--- config.mk ---
export PLATFORM = ihp-sg13g2
export DESIGN_NAME = rtc_mtime_unit
export DESIGN_NICKNAME = d
export VERILOG_FILES = /design/src/rtl/rtc_mtime_unit.sv
export SDC_FILE = /design/constraint.sdc
export NUM_CORES = 1
export LEC_CHECK = 0
export ABC_AREA = 1
export BUFFER_PORTS_ARGS = -buffer_cell sg13g2_buf_2
export CAP_MARGIN = 20
export CORE_ASPECT_RATIO = 0.6
export CORE_UTILIZATION = 65
export DETAILED_ROUTE_END_ITERATION = 16
export GPL_ROUTABILITY_DRIVEN = 0
export MAX_ROUTING_LAYER = Metal4
export PLACE_DENSITY = 0.88
export SLEW_MARGIN = 10
export SYNTH_ARGS = -nofsm -noshare
export SYNTH_HDL_FRONTEND = slang
export SYNTH_SLANG_ARGS = --single-unit
--- constraint.sdc ---
create_clock -name clk_i -period 5.6 [get_ports clk_i]
set_clock_uncertainty 0.1 [all_clocks]
set_input_delay 0.28 -clock clk_i [delete_from_list [all_inputs] [get_ports clk_i]]
set_output_delay 0.28 -clock clk_i [all_outputs]
set_load 0.01 [all_outputs]
--- src/rtl/rtc_mtime_unit.sv ---
// rtc_mtime_unit: 64-bit mtime advanced on synchronized RTC rising edges, per-hart mtimecmp and timer IRQs.
// Word register port: 0 MTIME_LO, 1 MTIME_HI, 2+2h CMP_LO[h], 3+2h CMP_HI[h]; responses one cycle after req_i.
module rtc_mtime_unit #(
   parameter int unsigned NR_HARTS = 1,
   parameter int unsigned ADDR_W   = $clog2(2*NR_HARTS+2)
) (
   input  logic                clk_i,
   input  logic                rst_ni,
   input  logic                rtc_synch_i,
   input  logic                req_i,
   input  logic                we_i,
   input  logic [ADDR_W-1:0]   addr_i,
   input  logic [31:0]         wdata_i,
   output logic                rvalid_o,
   output logic [31:0]         rdata_o,
   output logic                err_o,
   output logic [NR_HARTS-1:0] irq_o
);
   localparam int unsigned NREG   = 2*NR_HARTS+2;
   localparam int unsigned NWORDS = 1 << ADDR_W;

   logic                rtc_q, tick, valid, wr;
   logic [63:0]         mtime_q, mtime_d;
   logic [63:0]         cmp_q [NR_HARTS];
   logic [63:0]         cmp_d [NR_HARTS];
   logic [NR_HARTS-1:0] irq_q, irq_d;
   logic [31:0]         word [NWORDS];
   logic [31:0]         rdata_q, rdata_d;
   logic                rvalid_q, err_q;

   assign tick  = rtc_synch_i & ~rtc_q;
   assign valid = {1'b0, addr_i} < (ADDR_W+1)'(NREG);
   assign wr    = req_i & we_i & valid;

   // A write to MTIME_LO swallows a coincident tick; MTIME_HI keeps it on the low half only.
   always_comb begin
      mtime_d = tick ? mtime_q + 64'd1 : mtime_q;
      if (wr && addr_i == ADDR_W'(0)) mtime_d = {mtime_q[63:32], wdata_i};
      if (wr && addr_i == ADDR_W'(1)) mtime_d = {wdata_i, tick ? mtime_q[31:0] + 32'd1 : mtime_q[31:0]};
   end

   always_comb begin
      for (int h = 0; h < NR_HARTS; h++) begin
         cmp_d[h] = cmp_q[h];
         if (wr && addr_i == ADDR_W'(2+2*h)) cmp_d[h][31:0]  = wdata_i;
         if (wr && addr_i == ADDR_W'(3+2*h)) cmp_d[h][63:32] = wdata_i;
         irq_d[h] = mtime_d >= cmp_d[h];
      end
   end

   // Unmapped words read as zero, so error responses carry rdata 0 without extra gating.
   always_comb begin
      for (int i = 0; i < NWORDS; i++) word[i] = 32'd0;
      word[0] = mtime_q[31:0];
      word[1] = mtime_q[63:32];
      for (int h = 0; h < NR_HARTS; h++) begin
         word[2+2*h] = cmp_q[h][31:0];
         word[3+2*h] = cmp_q[h][63:32];
      end
      rdata_d = (req_i && !we_i) ? word[addr_i] : 32'd0;
   end

   always_ff @(posedge clk_i or negedge rst_ni) begin
      if (!rst_ni) begin
         rtc_q    <= 1'b0;
         mtime_q  <= 64'd0;
         for (int h = 0; h < NR_HARTS; h++) cmp_q[h] <= '1;
         irq_q    <= '0;
         rdata_q  <= 32'd0;
         rvalid_q <= 1'b0;
         err_q    <= 1'b0;
      end else begin
         rtc_q    <= rtc_synch_i;
         mtime_q  <= mtime_d;
         for (int h = 0; h < NR_HARTS; h++) cmp_q[h] <= cmp_d[h];
         irq_q    <= irq_d;
         rdata_q  <= rdata_d;
         rvalid_q <= req_i;
         err_q    <= req_i & ~valid;
      end
   end

   assign rvalid_o = rvalid_q;
   assign rdata_o  = rdata_q;
   assign err_o    = err_q;
   assign irq_o    = irq_q;
endmodule

==> reports/summary.md, run 1 <==
In this run the mean area of a mapped cell was 13.5 um2. The number of warnings reported in the yosys synthesis log is 1, and the count of maximum capacitance violations is 0. The core region is 26,200 um2. Launch point of the critical path: rtc_synch_i. In this run the register-to-register setup slack is 2370 ps. For this design the total switching power over the nets is 0.939 mW. After detailed routing, the average wire length per cell comes to 27.8 um.

Setup repair after global routing left no endpoint under its margin. TritonCTS built the clock tree. The analysis attributes to cell leakage a power of 540 nW. The count of port buffers added during placement was 72.

Counting stages on the worst path, the most repeated cell is nand2_2. The number of cells on the worst reg-to-reg path is 23. TritonCTS created 49 clock buffers. Adding up every negative setup slack in the final design gives 0 ps. Final worst-path cycle share: 58.8%. The clock root buffer master is buf_8. The detailed-router iteration count before antenna repair was 5; the required time at the endpoint of the critical path was 5760 ps. The flow inserted 0 tap cells. The final reports fail on fanout limit.

The clock transition at the registers of the reported paths is 30 ps, and the number of primary I/O pins is 74. The logs give 39,600 um2 for the total die area and 17 for the pin count of the biggest net entering global routing. In this run, synthesis produced a sequential element count of 163. For this design the ratio of total power to cell area is 195 nW/um2. Post-CTS timing repair inserted 0 buffers for setup.

The netlist area before placement is 17,300 um2, and the switching part of the total power is 24.3%. The tightest min-delay check is of the input pin to flip-flop type. The tools report the number of max-fanout violations in the final report as 1. The detailed router finished its first iteration with 679 violations.

At the pin with the least slew margin, the transition time is 449 ps. The die extent in y is 161 um, and the maximum clock path buffer count is 3. Across all layers, the routed design uses 9,519 vias.

The HPWL after detailed placement is 30,800 um. The number of global-route vias before repair was 9,449. The largest single stage delay on the critical path is 350 ps.

The number of nets handed over by synthesis was 1,321. The aggregate global routing overflow is 0, and the setup-violating endpoint count in the final report is 0. Fmax: 303 MHz. The run finished, with violations left. The run gives 1,282 as the synthesized instance count. The post-route netlist has 10.6% of its cells at a drive strength greater than 1. The logs give 0 for the number of antenna-violating nets in the routed design and 33 for the number of rows in the core area. The filler cell count was 1,120; the worst-case vdd ir drop was 0.00423 V. The share of total power dissipated in combinational logic is 17.6%. The worst setup path is captured at a flip-flop. The number of max-slew violations in the final report came out at 0.

The via density per instance is 6.53, and the shortest clock period the worst path allows after layout is 3300 ps. Among all stages on the critical path, the largest delay is contributed by dlygate4sd3_1. 0 antenna diodes ended up in the layout. Leaving out fill and tap cells, the most frequent cells in the layout are nand2_1 (257), inv_1 (202), dfrbpq_1 (163). For the sequential fraction of the synthesis area, the log shows 46.2%.

The net count of the finished layout is 1,495. In this run the horizontal extent of the chip is 246 um. On the final layout, the worst hold slack is 20.1 ps.

In this run, flip-flops and latches consume 50.1% of the power. H-tree depth reported by CTS: 5. Cell internal power was estimated by the tool at 2.92 mW. In this run, distinct cell masters in the synthesized netlist total 33. The dominant register cell in the synthesized netlist was dfrbpq_1. Following the worst setup path forward leads to its endpoint at irq_o$_DFF_PN0_.

The type of the setup path with the least slack was input pin to flip-flop. In this run, the clock network consumes 32.4% of the power. The library cell used most frequently in the layout, excluding fill and tap cells, is nand2_1. The startpoint of the worst-slack reg-to-reg timing path was mtime_q[0]$_DFF_PN0_. Compared with the post-synthesis result, the final layout area differs by 14.6%. The final hold violation count is 0. For this run, the total global-route usage over all layers was measured as 18.8%. The global-route wire length before repair came out at 63,200 um. Initial antenna violation count: 0. The worst-path maximum fanout is 5, and the starting utilization of the core area is 66.0%. The clock net in this run drives a total of 163 sinks. The worst max-slew margin expressed relative to the limit is 82.1%, and the post-route DRC violation count is 0. The detailed-route wire length was 40,500 um. For the worst setup path, the data arrival time is 3460 ps. The later pin in the worst-skew pair is clocked with a latency of 380 ps. The worst setup path is launched from an input pin. The tools report the endpoint of the most critical register-to-register path as irq_o$_DFF_PN0_.
==> routing by layer <==
metal	vias up	GRT usage, %	wire, um
Metal5	-	-	0
Metal4	0	0.819	2890
Metal1	4641	-	-
Metal2	4339	30.6	17700
Metal3	539	23.5	20000
==> worst min path at each step <==
| stage | start | end | slack, ps | cells after the start |
|---|---|---|---|---|
| finish | wdata_i[16] | mtime_q[48]$_DFF_PN0_ | 20 | 3 |
| global route | wdata_i[5] | cmp_q[5]$_DFF_PN1_ | 10 | 2 |
| CTS | wdata_i[5] | cmp_q[5]$_DFF_PN1_ | 7 | 2 |
| detailed placement | cmp_q[40]$_DFF_PN1_ | cmp_q[40]$_DFF_PN1_ | 210 | 2 |
| global placement | cmp_q[62]$_DFF_PN1_ | cmp_q[62]$_DFF_PN1_ | 200 | 2 |
| floorplan | cmp_q[39]$_DFF_PN1_ | cmp_q[39]$_DFF_PN1_ | 190 | 2 |
==> synthesized netlist by cell type (5+ instances only) <==
cell type / n / area, um2
dfrbpq_1: 163 / 7990
nand3b_1: 6 / 76.2
inv_1: 199 / 1080
nor3_2: 7 / 114
nor2_1: 122 / 885
nand3_1: 57 / 517
and2_1: 10 / 90.7
nand2_1: 257 / 1870
nand4_1: 14 / 152
nor3_1: 32 / 290
a22oi_1: 76 / 824
buf_1: 37 / 269
nor4_1: 9 / 98.0
nor2_2: 9 / 98.0
xor2_1: 12 / 174
nand2b_1: 20 / 181
nor2b_1: 13 / 118
a21oi_1: 85 / 771
nand2_2: 10 / 109
xnor2_1: 29 / 421
buf_8: 5 / 118
o21ai_1: 83 / 753
or2_1: 7 / 63.5
==> cell type report <==
cell class / instances / area (um2) / area share [%]
flip-flops and latches: 163 / 7990 / 40.3
clock inverters: 3 / 16.3 / 0.0823
clock buffers: 49 / 1500 / 7.58
multi-input cells: 872 / 7800 / 39.3
inverters: 200 / 1090 / 5.50
tie cells: 1 / 7.26 / 0.0366
repair buffers: 169 / 1430 / 7.21
==> cell families after synthesis <==
group                     share of synthesized area (%)
AOI/OAI and AO/OA                                  14.0
xor gates and xnor gates                           3.44
buffers and inverters                              8.75
DFF                                                46.2
muxes                                             0.105
other                                            0.0419
and+or+nand+nor                                    27.6
==> power by group through the flow <==
stage | registers (mW) | logic (mW) | clock network [mW]
2_1_floorplan | 1.91 | 0.452 | 0
3_3_place_gp | 1.93 | 0.612 | 0
3_5_place_dp | 1.94 | 0.638 | 0
4_1_cts | 1.93 | 0.657 | 1.24
5_1_grt | 1.95 | 0.745 | 1.30
6_report | 1.93 | 0.678 | 1.25
==> repair_timing <==
action,4_1_cts,5_1_grt
resized for setup,0,0
endpoints found under the hold margin,9,0
hold buffers,8,0
==> state kept, by name, summed over array words and instances, names as in the netlist <==
| register | cells |
|---|---|
| rtc_q | 1 |
| cmp_q | 64 |
| rdata_o | 32 |
| mtime_q | 64 |
| irq_o | 1 |
| rvalid_o | 1 |
==> critical path, delay by kind of cell <==
kind	cells	cell delay (ps)
and+or+nand+nor	19	2380
AOI/OAI and AO/OA	1	110
buffers and inverters	4	530
xor gates and xnor gates	1	140
==> stage by stage <==
stage          area, um2  utilization (%)  worst slack, ps  total power, mW  instances
5_1_grt            19800             75.6             2100             3.99       1457
2_1_floorplan      17300                -             3320             2.36       1282
3_5_place_dp       18200             69.3             2460             2.58       1397
6_report           19800             75.6             2300             3.86       1457
4_1_cts            19800             75.6             2430             3.83       1457
3_3_place_gp       18200             69.3             2580             2.54       1397
No activity file was read; power rests on OpenSTA's default activity.
==> inputs of run 2 (changes only) <==
--- a/config.mk
+++ b/config.mk
@@ -9,11 +9,11 @@
 export BUFFER_PORTS_ARGS = -buffer_cell sg13g2_buf_2
 export CAP_MARGIN = 20
 export CORE_ASPECT_RATIO = 0.6
-export CORE_UTILIZATION = 65
+export CORE_UTILIZATION = 61
 export DETAILED_ROUTE_END_ITERATION = 16
 export GPL_ROUTABILITY_DRIVEN = 0
 export MAX_ROUTING_LAYER = Metal4
-export PLACE_DENSITY = 0.88
+export PLACE_DENSITY = 0.83
 export SLEW_MARGIN = 10
 export SYNTH_ARGS = -nofsm -noshare
 export SYNTH_HDL_FRONTEND = slang
==> constraint.sdc (replaced) <==
create_clock -name clk_i -period 3.1 [get_ports clk_i]
set_clock_uncertainty 0.1 [all_clocks]
set_input_delay 0.155 -clock clk_i [delete_from_list [all_inputs] [get_ports clk_i]]
set_output_delay 0.155 -clock clk_i [all_outputs]
set_load 0.01 [all_outputs]
==> run 2 against run 1 <==
The flow still finishes with violations (fanout limit). Design area up 2.7%. Wire length fell by 0.65%. First-iteration DRC count fell by 14%. Critical path type unchanged. Largest cell class unchanged. Largest power group unchanged.
==> reports/summary.md, run 2 (synthesis gave the netlist of run 1 again) <==
The count of port buffers added during placement works out to 72 (unchanged). The run gives 18.0% (was 18.8%) as the total routing resource utilization after global routing. The leading cell type in the layout, fill and taps excluded was nand2_1 (unchanged). The H-tree depth reported by CTS was 5 (unchanged). The pre-CTS setup slack was 180 ps (was 2460 ps). The worst-path maximum fanout works out to 8 (was 5).

TritonCTS built the clock tree. The worst-case vdd ir drop is 0.00937 V (was 0.00423 V), and the maximum single-stage delay on the critical path is 360 ps (was 350 ps). The pin count of the biggest net entering global routing was 17 (unchanged); the number of max-slew violations in the final report was 0 (unchanged). The detailed-router iteration count before antenna repair came out at 5 (unchanged). Derived from the worst setup path, the maximum achievable clock frequency is 344 MHz. Number of tap cells inserted: 0 (unchanged).

The cell with the biggest individual delay on the critical path is dlygate4sd3_1 (unchanged). Type of the setup path with the least slack: input pin to flip-flop (unchanged). The logs give 3 (unchanged) for the maximum clock path buffer count and 40,300 um (was 40,500 um) for the detailed-route wire length.

The logs give 31,200 um (was 30,800 um) for the half-perimeter wire length after placement and 0 (unchanged) for the total inserted antenna cells. The reported leakage power was 611 nW (was 540 nW); the global-route wire length before repair was 62,800 um (was 63,200 um). For the total clock buffers created by CTS, the log shows 49 (unchanged). The required time at the endpoint of the critical path was 3260 ps (was 5760 ps); the aggregate global routing overflow was 0 (unchanged).

The worst max-slew margin expressed relative to the limit is 84.6% (was 82.1%), and the count of maximum capacitance violations is 0 (unchanged). The core area was 27,900 um2 (was 26,200 um2). The power per cell area is 342 nW/um2 (was 195 nW/um2), and the number of global-route vias before repair is 9,572 (was 9,449). Of the available clock period, the critical path in the final layout requires 93.8%. Most used cells in the layout excluding fill and tap cells: nand2_1 (257), inv_1 (201), dfrbpq_1 (163) (was nand2_1 (257), inv_1 (202), dfrbpq_1 (163)).

The class of the worst hold path was input pin to flip-flop (unchanged). For the clock latency at the later pin of the worst-skew pair, the log shows 370 ps (was 380 ps). The layout cell share with drive strength beyond 1 is 11.0% (was 10.6%). The run gives 41,800 um2 (was 39,600 um2) as the total die area. The die extent in y came out at 165 um (was 161 um).

The count of clock tree sinks was 163 (unchanged). The post-route worst setup slack is 191 ps (was 2300 ps). The category of the worst setup path launch point is an input pin (unchanged).

The smallest clock period supported by the final layout is computed as 2910 ps. The number of primary I/O pins was 74 (unchanged). The number of design-rule violations left by the first detailed-router iteration was 586 (was 679). The initial antenna violation count was 0 (unchanged). The sum of negative setup slack was 0 ps (unchanged); the routed wirelength normalized by instance count was 27.0 um (was 27.8 um). The final-stage net count came out at 1,531 (was 1,495).

The tools report the setup-violating endpoint count in the final report as 0 (unchanged). The number of max-fanout violations in the final report was 1 (unchanged); the number of rows in the core area was 34 (was 33). The total number of vias is 9,477 (was 9,519), and the starting utilization of the core area is 62.1% (was 66.0%). The register-to-register setup slack was 210 ps (was 2370 ps); the clock transition at the registers of the reported paths was 30 ps (about the same). The area added between synthesis and finish is 17.7% (was 14.6%). The endpoint kind of the worst setup timing path is a flip-flop (unchanged).

For the final hold violation count, the log shows 0 (unchanged). The number of antenna-violating nets in the routed design is 0 (unchanged), and the via density per instance is 6.35 (was 6.53). The transition time of the tightest slew-check pin is 387 ps (was 449 ps), and the post-route DRC violation count is 0 (unchanged). The flow ran to the end, but the final reports show violations. For the arrival time of data at the critical path endpoint, the log shows 3070 ps (was 3460 ps). The die span in x works out to 252 um (was 246 um). Violations in the final reports: fanout limit (unchanged).

The most common cell type on the critical path is nand2_1 (was nand2_2). Clock root buffer master: buf_8 (unchanged). The worst-case hold slack is 36.3 ps (was 20.1 ps).
[run 2: cell types whose count changed in the layout (fill, tap and decap cells not counted), sizes merged]
cell         change
buf              +9
dlygate4sd3     +27
[run 2: worst paths after layout]
check	start	to	cells past startpoint
min in group asynchronous	rst_ni	rdata_o[20]$_DFF_PN0_	2
max	req_i	irq_o$_DFF_PN0_	29
max in group asynchronous	rst_ni	mtime_q[1]$_DFF_PN0_	5
min reg2reg	cmp_q[0]$_DFF_PN1_	cmp_q[0]$_DFF_PN1_	2
max reg2reg	mtime_q[34]$_DFF_PN0_	irq_o$_DFF_PN0_	19
min	we_i	cmp_q[0]$_DFF_PN1_	4
[run 2: layout make-up]
cell class,instances,area (um2)
tie cells,1,7.26
inverters,200,1090
fillers,1253,7520
clock buffers,49,1500
flip-flops and latches,163,7990
multi-input cells,872,7810
repair buffers,205,1950
clock inverters,3,16.3
[run 2: where the power goes]
group	total (mW)	switching (mW)	internal, mW
combinational	1.24	0.784	0.453
clock	2.25	0.721	1.53
sequential	3.48	0.174	3.31
[run 2: layer usage]
layer   GRT usage [%]  wire [um]
Metal2           28.7      17700
Metal3           23.0      20400
Metal4          0.459       2170
Metal5              -          0
[run 2: what timing repair did]
action                                  CTS  global route
hold endpoints to repair                104             0
hold buffers                             35             0
endpoints found under the setup margin    0             1
setup buffers                             0             1
resized for setup                         0             5
[run 2: stage by stage]
step / utilization, % / power (mW) / cell area, um2 / std cells
finish: 73.0 / 6.97 / 20400 / 1493
global route: 73.0 / 7.22 / 20400 / 1493
CTS: 72.9 / 6.93 / 20300 / 1492
detailed placement: 65.4 / 4.64 / 18200 / 1405
global placement: 65.4 / 4.60 / 18200 / 1405
floorplan: - / 4.26 / 17300 / 1282
[run 2: worst max-delay path: cells and delay by family]
family                    cells  cell delay, ps
and+or+nand+nor              20            1520
buffers and inverters         7            1220
xor gates and xnor gates      1             100
AOI/OAI and AO/OA             1              70
==> inputs of run 3 (changes only) <==
--- a/config.mk
+++ b/config.mk
@@ -5,11 +5,10 @@
 export SDC_FILE = /design/constraint.sdc
 export NUM_CORES = 1
 export LEC_CHECK = 0
-export ABC_AREA = 1
 export BUFFER_PORTS_ARGS = -buffer_cell sg13g2_buf_2
 export CAP_MARGIN = 20
 export CORE_ASPECT_RATIO = 0.6
-export CORE_UTILIZATION = 61
+export CORE_UTILIZATION = 62
 export DETAILED_ROUTE_END_ITERATION = 16
 export GPL_ROUTABILITY_DRIVEN = 0
 export MAX_ROUTING_LAYER = Metal4
==> run 3 against run 2 <==
The flow still finishes with violations (fanout limit). Highest routed layer unchanged. Maximum frequency shrank 2.6%. Combinational power increased by 30%. Largest cell class is now multi-input gates. First-iteration DRC count up 110%. Worst setup slack lost 76 ps. Sequential power is essentially flat. Cell count is 2.1% higher. Count of clock-buffer cells in the layout is the same.
==> reports/summary.md, run 3 <==
The flow ran to the end, but the final reports show violations. Violations in the final reports: fanout limit (unchanged). The cell area after layout is 22,800 um2 (was 20,400 um2). The post-route DRC violation count is 0 (unchanged), and the maximum clock path buffer count is 3 (unchanged). The logs give 5 (unchanged) for the H-tree depth reported by CTS and 1 (unchanged) for the number of max-fanout violations in the final report.

Top area cells in the synthesized netlist: dfrbpq_1 (40%), mux4_1 (6.1%), o21ai_1 (5.3%), nand2_1 (4.4%), nor2_1 (4.4%) (was dfrbpq_1 (46%), nand2_1 (11%), inv_1 (6.3%), nor2_1 (5.1%), a22oi_1 (4.8%)). The initial antenna violation count came out at 0 (unchanged). The setup-violating endpoint count in the final report was 0 (unchanged); the clock transition at the registers of the reported paths was 30 ps (about the same). The largest area contributor in the netlist was dfrbpq_1 (unchanged). The count of port buffers added during placement is 72 (unchanged). Length of routed Metal3 wiring: 28,100 um (was 20,400 um). The class of the worst hold path was input pin to flip-flop (unchanged). Number of global-route vias before repair: 11,000 (was 9,572). The net count of the mapped netlist is 1,380 (was 1,321).

The netlist area before placement was 20,000 um2 (was 17,300 um2); the share of the synthesized netlist area taken by xor and xnor gates was 3.78% (was 3.44%). The routed wirelength normalized by instance count was 35.1 um (was 27.0 um); the number of warnings reported in the yosys synthesis log was 1 (unchanged). Clock latency at the later pin of the worst-skew pair: 370 ps (about the same).

The post-route worst setup slack is 115 ps (was 191 ps). The wire length on Metal4 is 3870 um (was 2170 um), and the number of placed instances, taps included is 1,430 (was 1,405). Transition time of the tightest slew-check pin: 517 ps (was 387 ps).

For the worst max-slew margin expressed relative to the limit, the log shows 79.4% (was 84.6%). The tools report the starting utilization of the core area as 63.4% (was 62.1%). Type of the setup path with the least slack: input pin to flip-flop (unchanged). The number of standard cells in the final layout excluding fillers is 1,525 (was 1,493).

The run gives 21,600 um (was 17,700 um) as the wire length on Metal2. The tools report the category of the worst setup path launch point as an input pin (unchanged). The worst-path maximum fanout is 8 (unchanged), and the area added between synthesis and finish is 14.1% (was 17.7%). For the count of maximum capacitance violations, the log shows 0 (unchanged). The count of clock tree sinks is 163 (unchanged). The half-perimeter wire length after placement was 41,600 um (was 31,200 um); the number of rows in the core area was 36 (was 34).

The pin count of the biggest net entering global routing was 17 (unchanged). The via density per instance is 7.50 (was 6.35), and the die extent in y is 174 um (was 165 um). The leading cell type in the layout, fill and taps excluded is dfrbpq_1 (was nand2_1). The shortest clock period the worst path allows after layout is 2990 ps (was 2910 ps), and the pre-CTS setup slack is 79.9 ps (was 180 ps).

Fmax: 335 MHz (was 344 MHz). The share of power burned in the clock network was 30.9% (was 32.3%). The power dissipated by switching net loads was 1.95 mW (was 1.68 mW). The count of distinct cell types in the synthesized netlist was 35 (was 33); the number of design-rule violations left by the first detailed-router iteration was 1,233 (was 586). The simple-gate share of the synthesized area was 26.9% (was 27.6%); the sequential group share of total power was 47.3% (was 49.9%).

The total clock buffers created by CTS was 49 (unchanged). The tools report the core area as 31,500 um2 (was 27,900 um2). Power per cell area: 324 nW/um2 (was 342 nW/um2). The internal power is 5.43 mW (was 5.29 mW), and the detailed-route wire length is 53,600 um (was 40,300 um).

The number of max-slew violations in the final report is 0 (unchanged), and the mux contribution to synthesized area is 7.74% (was 0.105%). The switching part of the total power was 26.4% (was 24.1%). Synth top cells by count: dfrbpq_1 (163), nand2_1 (120), nor2_1 (120) (was nand2_1 (257), inv_1 (199), dfrbpq_1 (163)).

The overall power consumption is 7.38 mW (was 6.97 mW), and the arrival time of data at the critical path endpoint is 3150 ps (was 3070 ps). The post-synthesis register bit count works out to 163 (unchanged). The final worst-path cycle share was 96.3% (was 93.8%); the total routing resource utilization after global routing was 20.4% (was 18.0%).

The run gives 0 (unchanged) as the total inserted antenna cells. The layout cell share with drive strength beyond 1 came out at 10.4% (was 11.0%). TritonCTS built the clock tree. The tools report the reported leakage power as 714 nW (was 611 nW).

Dominant register cell in the synthesized netlist: dfrbpq_1 (unchanged). The total number of vias was 11,400 (was 9,477); the top cell type's share of synthesized area was 40.0% (was 46.2%). The logs give 0 (unchanged) for the number of tap cells inserted and 74 (unchanged) for the number of primary I/O pins. The final hold violation count was 0 (unchanged); the worst-case hold slack was 38.3 ps (was 36.3 ps). For the total die area, the log shows 46,400 um2 (was 41,800 um2). Most used cells in the layout excluding fill and tap cells: dfrbpq_1 (163), buf_1 (134), nand2_1 (119), nor2_1 (119), inv_1 (119) (was nand2_1 (257), inv_1 (201), dfrbpq_1 (163)).

The global-route wire length before repair was 80,300 um (was 62,800 um). The combinational cell fraction of total power came out at 21.8% (was 17.7%). The endpoint kind of the worst setup timing path is a flip-flop (unchanged).

The fraction of the mapped netlist area in compound gates was 12.8% (was 14.0%). The required time at the endpoint of the critical path was 3260 ps (about the same). The run gives 1,563 (was 1,531) as the final-stage net count. Aggregate global routing overflow: 0 (unchanged). Detailed-router iteration count before antenna repair: 5 (unchanged). The sequential fraction of the synthesis area was 40.0% (was 46.2%); the average instance area after synthesis was 14.9 um2 (was 13.5 um2).

The synthesized instance count is 1,341 (was 1,282), and the number of antenna-violating nets in the routed design is 0 (unchanged). The clock root buffer master is buf_8 (unchanged). For the placement-stage cell area, the log shows 20,600 um2 (was 18,200 um2). The leading cell type by number of instances after synthesis is dfrbpq_1 (was nand2_1). Worst-case vdd ir drop: 0.00736 V (was 0.00937 V). Largest family of logic cells by synthesized area: simple AND/OR/NAND/NOR gates (unchanged). Die span in x: 267 um (was 252 um).
==> run 3: cell types whose count changed after synthesis, moves of 33 or more <==
cell / change
inv_1: -83
nand2_1: -137
buf_1: +48
o21ai_1: +33
a22oi_1: -56
==> run 3: per-stage QoR <==
stage                     util [%]  TNS, ps
after floorplan                  -        0
after detailed placement      65.5        0
after global routing          72.4    -7.06
after global placement        65.5        0
after CTS                     72.0        0
final                         72.4        0
==> run 3: routing by layer <==
layer	global-route usage, %	part of all wire (%)
Metal2	30.8	40
Metal3	27.8	52
Metal4	0.569	7.2
Metal5	-	0
==> run 3: logic make-up after synthesis <==
group	after synthesis
AND/OR/NAND/NOR	579
AO/OA/AOI/OAI	253
buffers and inverters	243
flip-flops	163
XOR/XNOR	52
multiplexers	50
other	1
==> run 3: worst max-delay path: stages <==
cell and delay (ps):
dlygate4sd3_1 340, buf_2 120, nand3b_1 150, buf_2 170, buf_1 180, o21ai_1 160, o21ai_1 80, a221oi_1 320
and3_1 200, a221oi_1 150, nor4_1 150, a221oi_1 190, nor4_1 310, o21ai_1 130, buf_4 120, a221oi_1 140
or2_1 100
==> run 3: cell type report <==
type | count | area [um2]
multi-input combinational | 934 | 10300
fill | 1354 | 8700
sequential | 163 | 7990
timing repair buffer | 259 | 2390
clock buffer | 49 | 1500
inverter | 116 | 631
clock inverter | 3 | 16.3
tie | 1 | 7.26
==> run 3: final timing paths <==
kind / cells past startpoint / startpoint / end / slack, ps
worst max-delay path: 17 / req_i / irq_o$_DFF_PN0_ / 110
min in group asynchronous: 2 / rst_ni / rdata_o[26]$_DFF_PN0_ / 300
max in group asynchronous: 5 / rst_ni / cmp_q[4]$_DFF_PN1_ / 1740
worst min-delay path: 2 / wdata_i[31] / cmp_q[63]$_DFF_PN1_ / 40
worst min register to register: 2 / cmp_q[40]$_DFF_PN1_ / cmp_q[40]$_DFF_PN1_ / 220
worst max register to register: 15 / mtime_q[0]$_DFF_PN0_ / irq_o$_DFF_PN0_ / 140
==> run 3: power by group through the flow <==
| stage | Clock [mW] | Sequential (mW) | Combinational [mW] |
|---|---|---|---|
| floorplan | 0 | 3.40 | 1.09 |
| global placement | 0 | 3.48 | 1.44 |
| detailed placement | 0 | 3.49 | 1.47 |
| CTS | 2.26 | 3.47 | 1.52 |
| global route | 2.36 | 3.51 | 1.72 |
| finish | 2.28 | 3.49 | 1.61 |
==> run 3: timing repair <==
item | in CTS | in global routing
hold buffers | 33 | 0
gates resized for setup | 0 | 4
endpoints found under the setup margin | 0 | 1
setup buffers | 0 | 10
endpoints found under the hold margin | 81 | 0
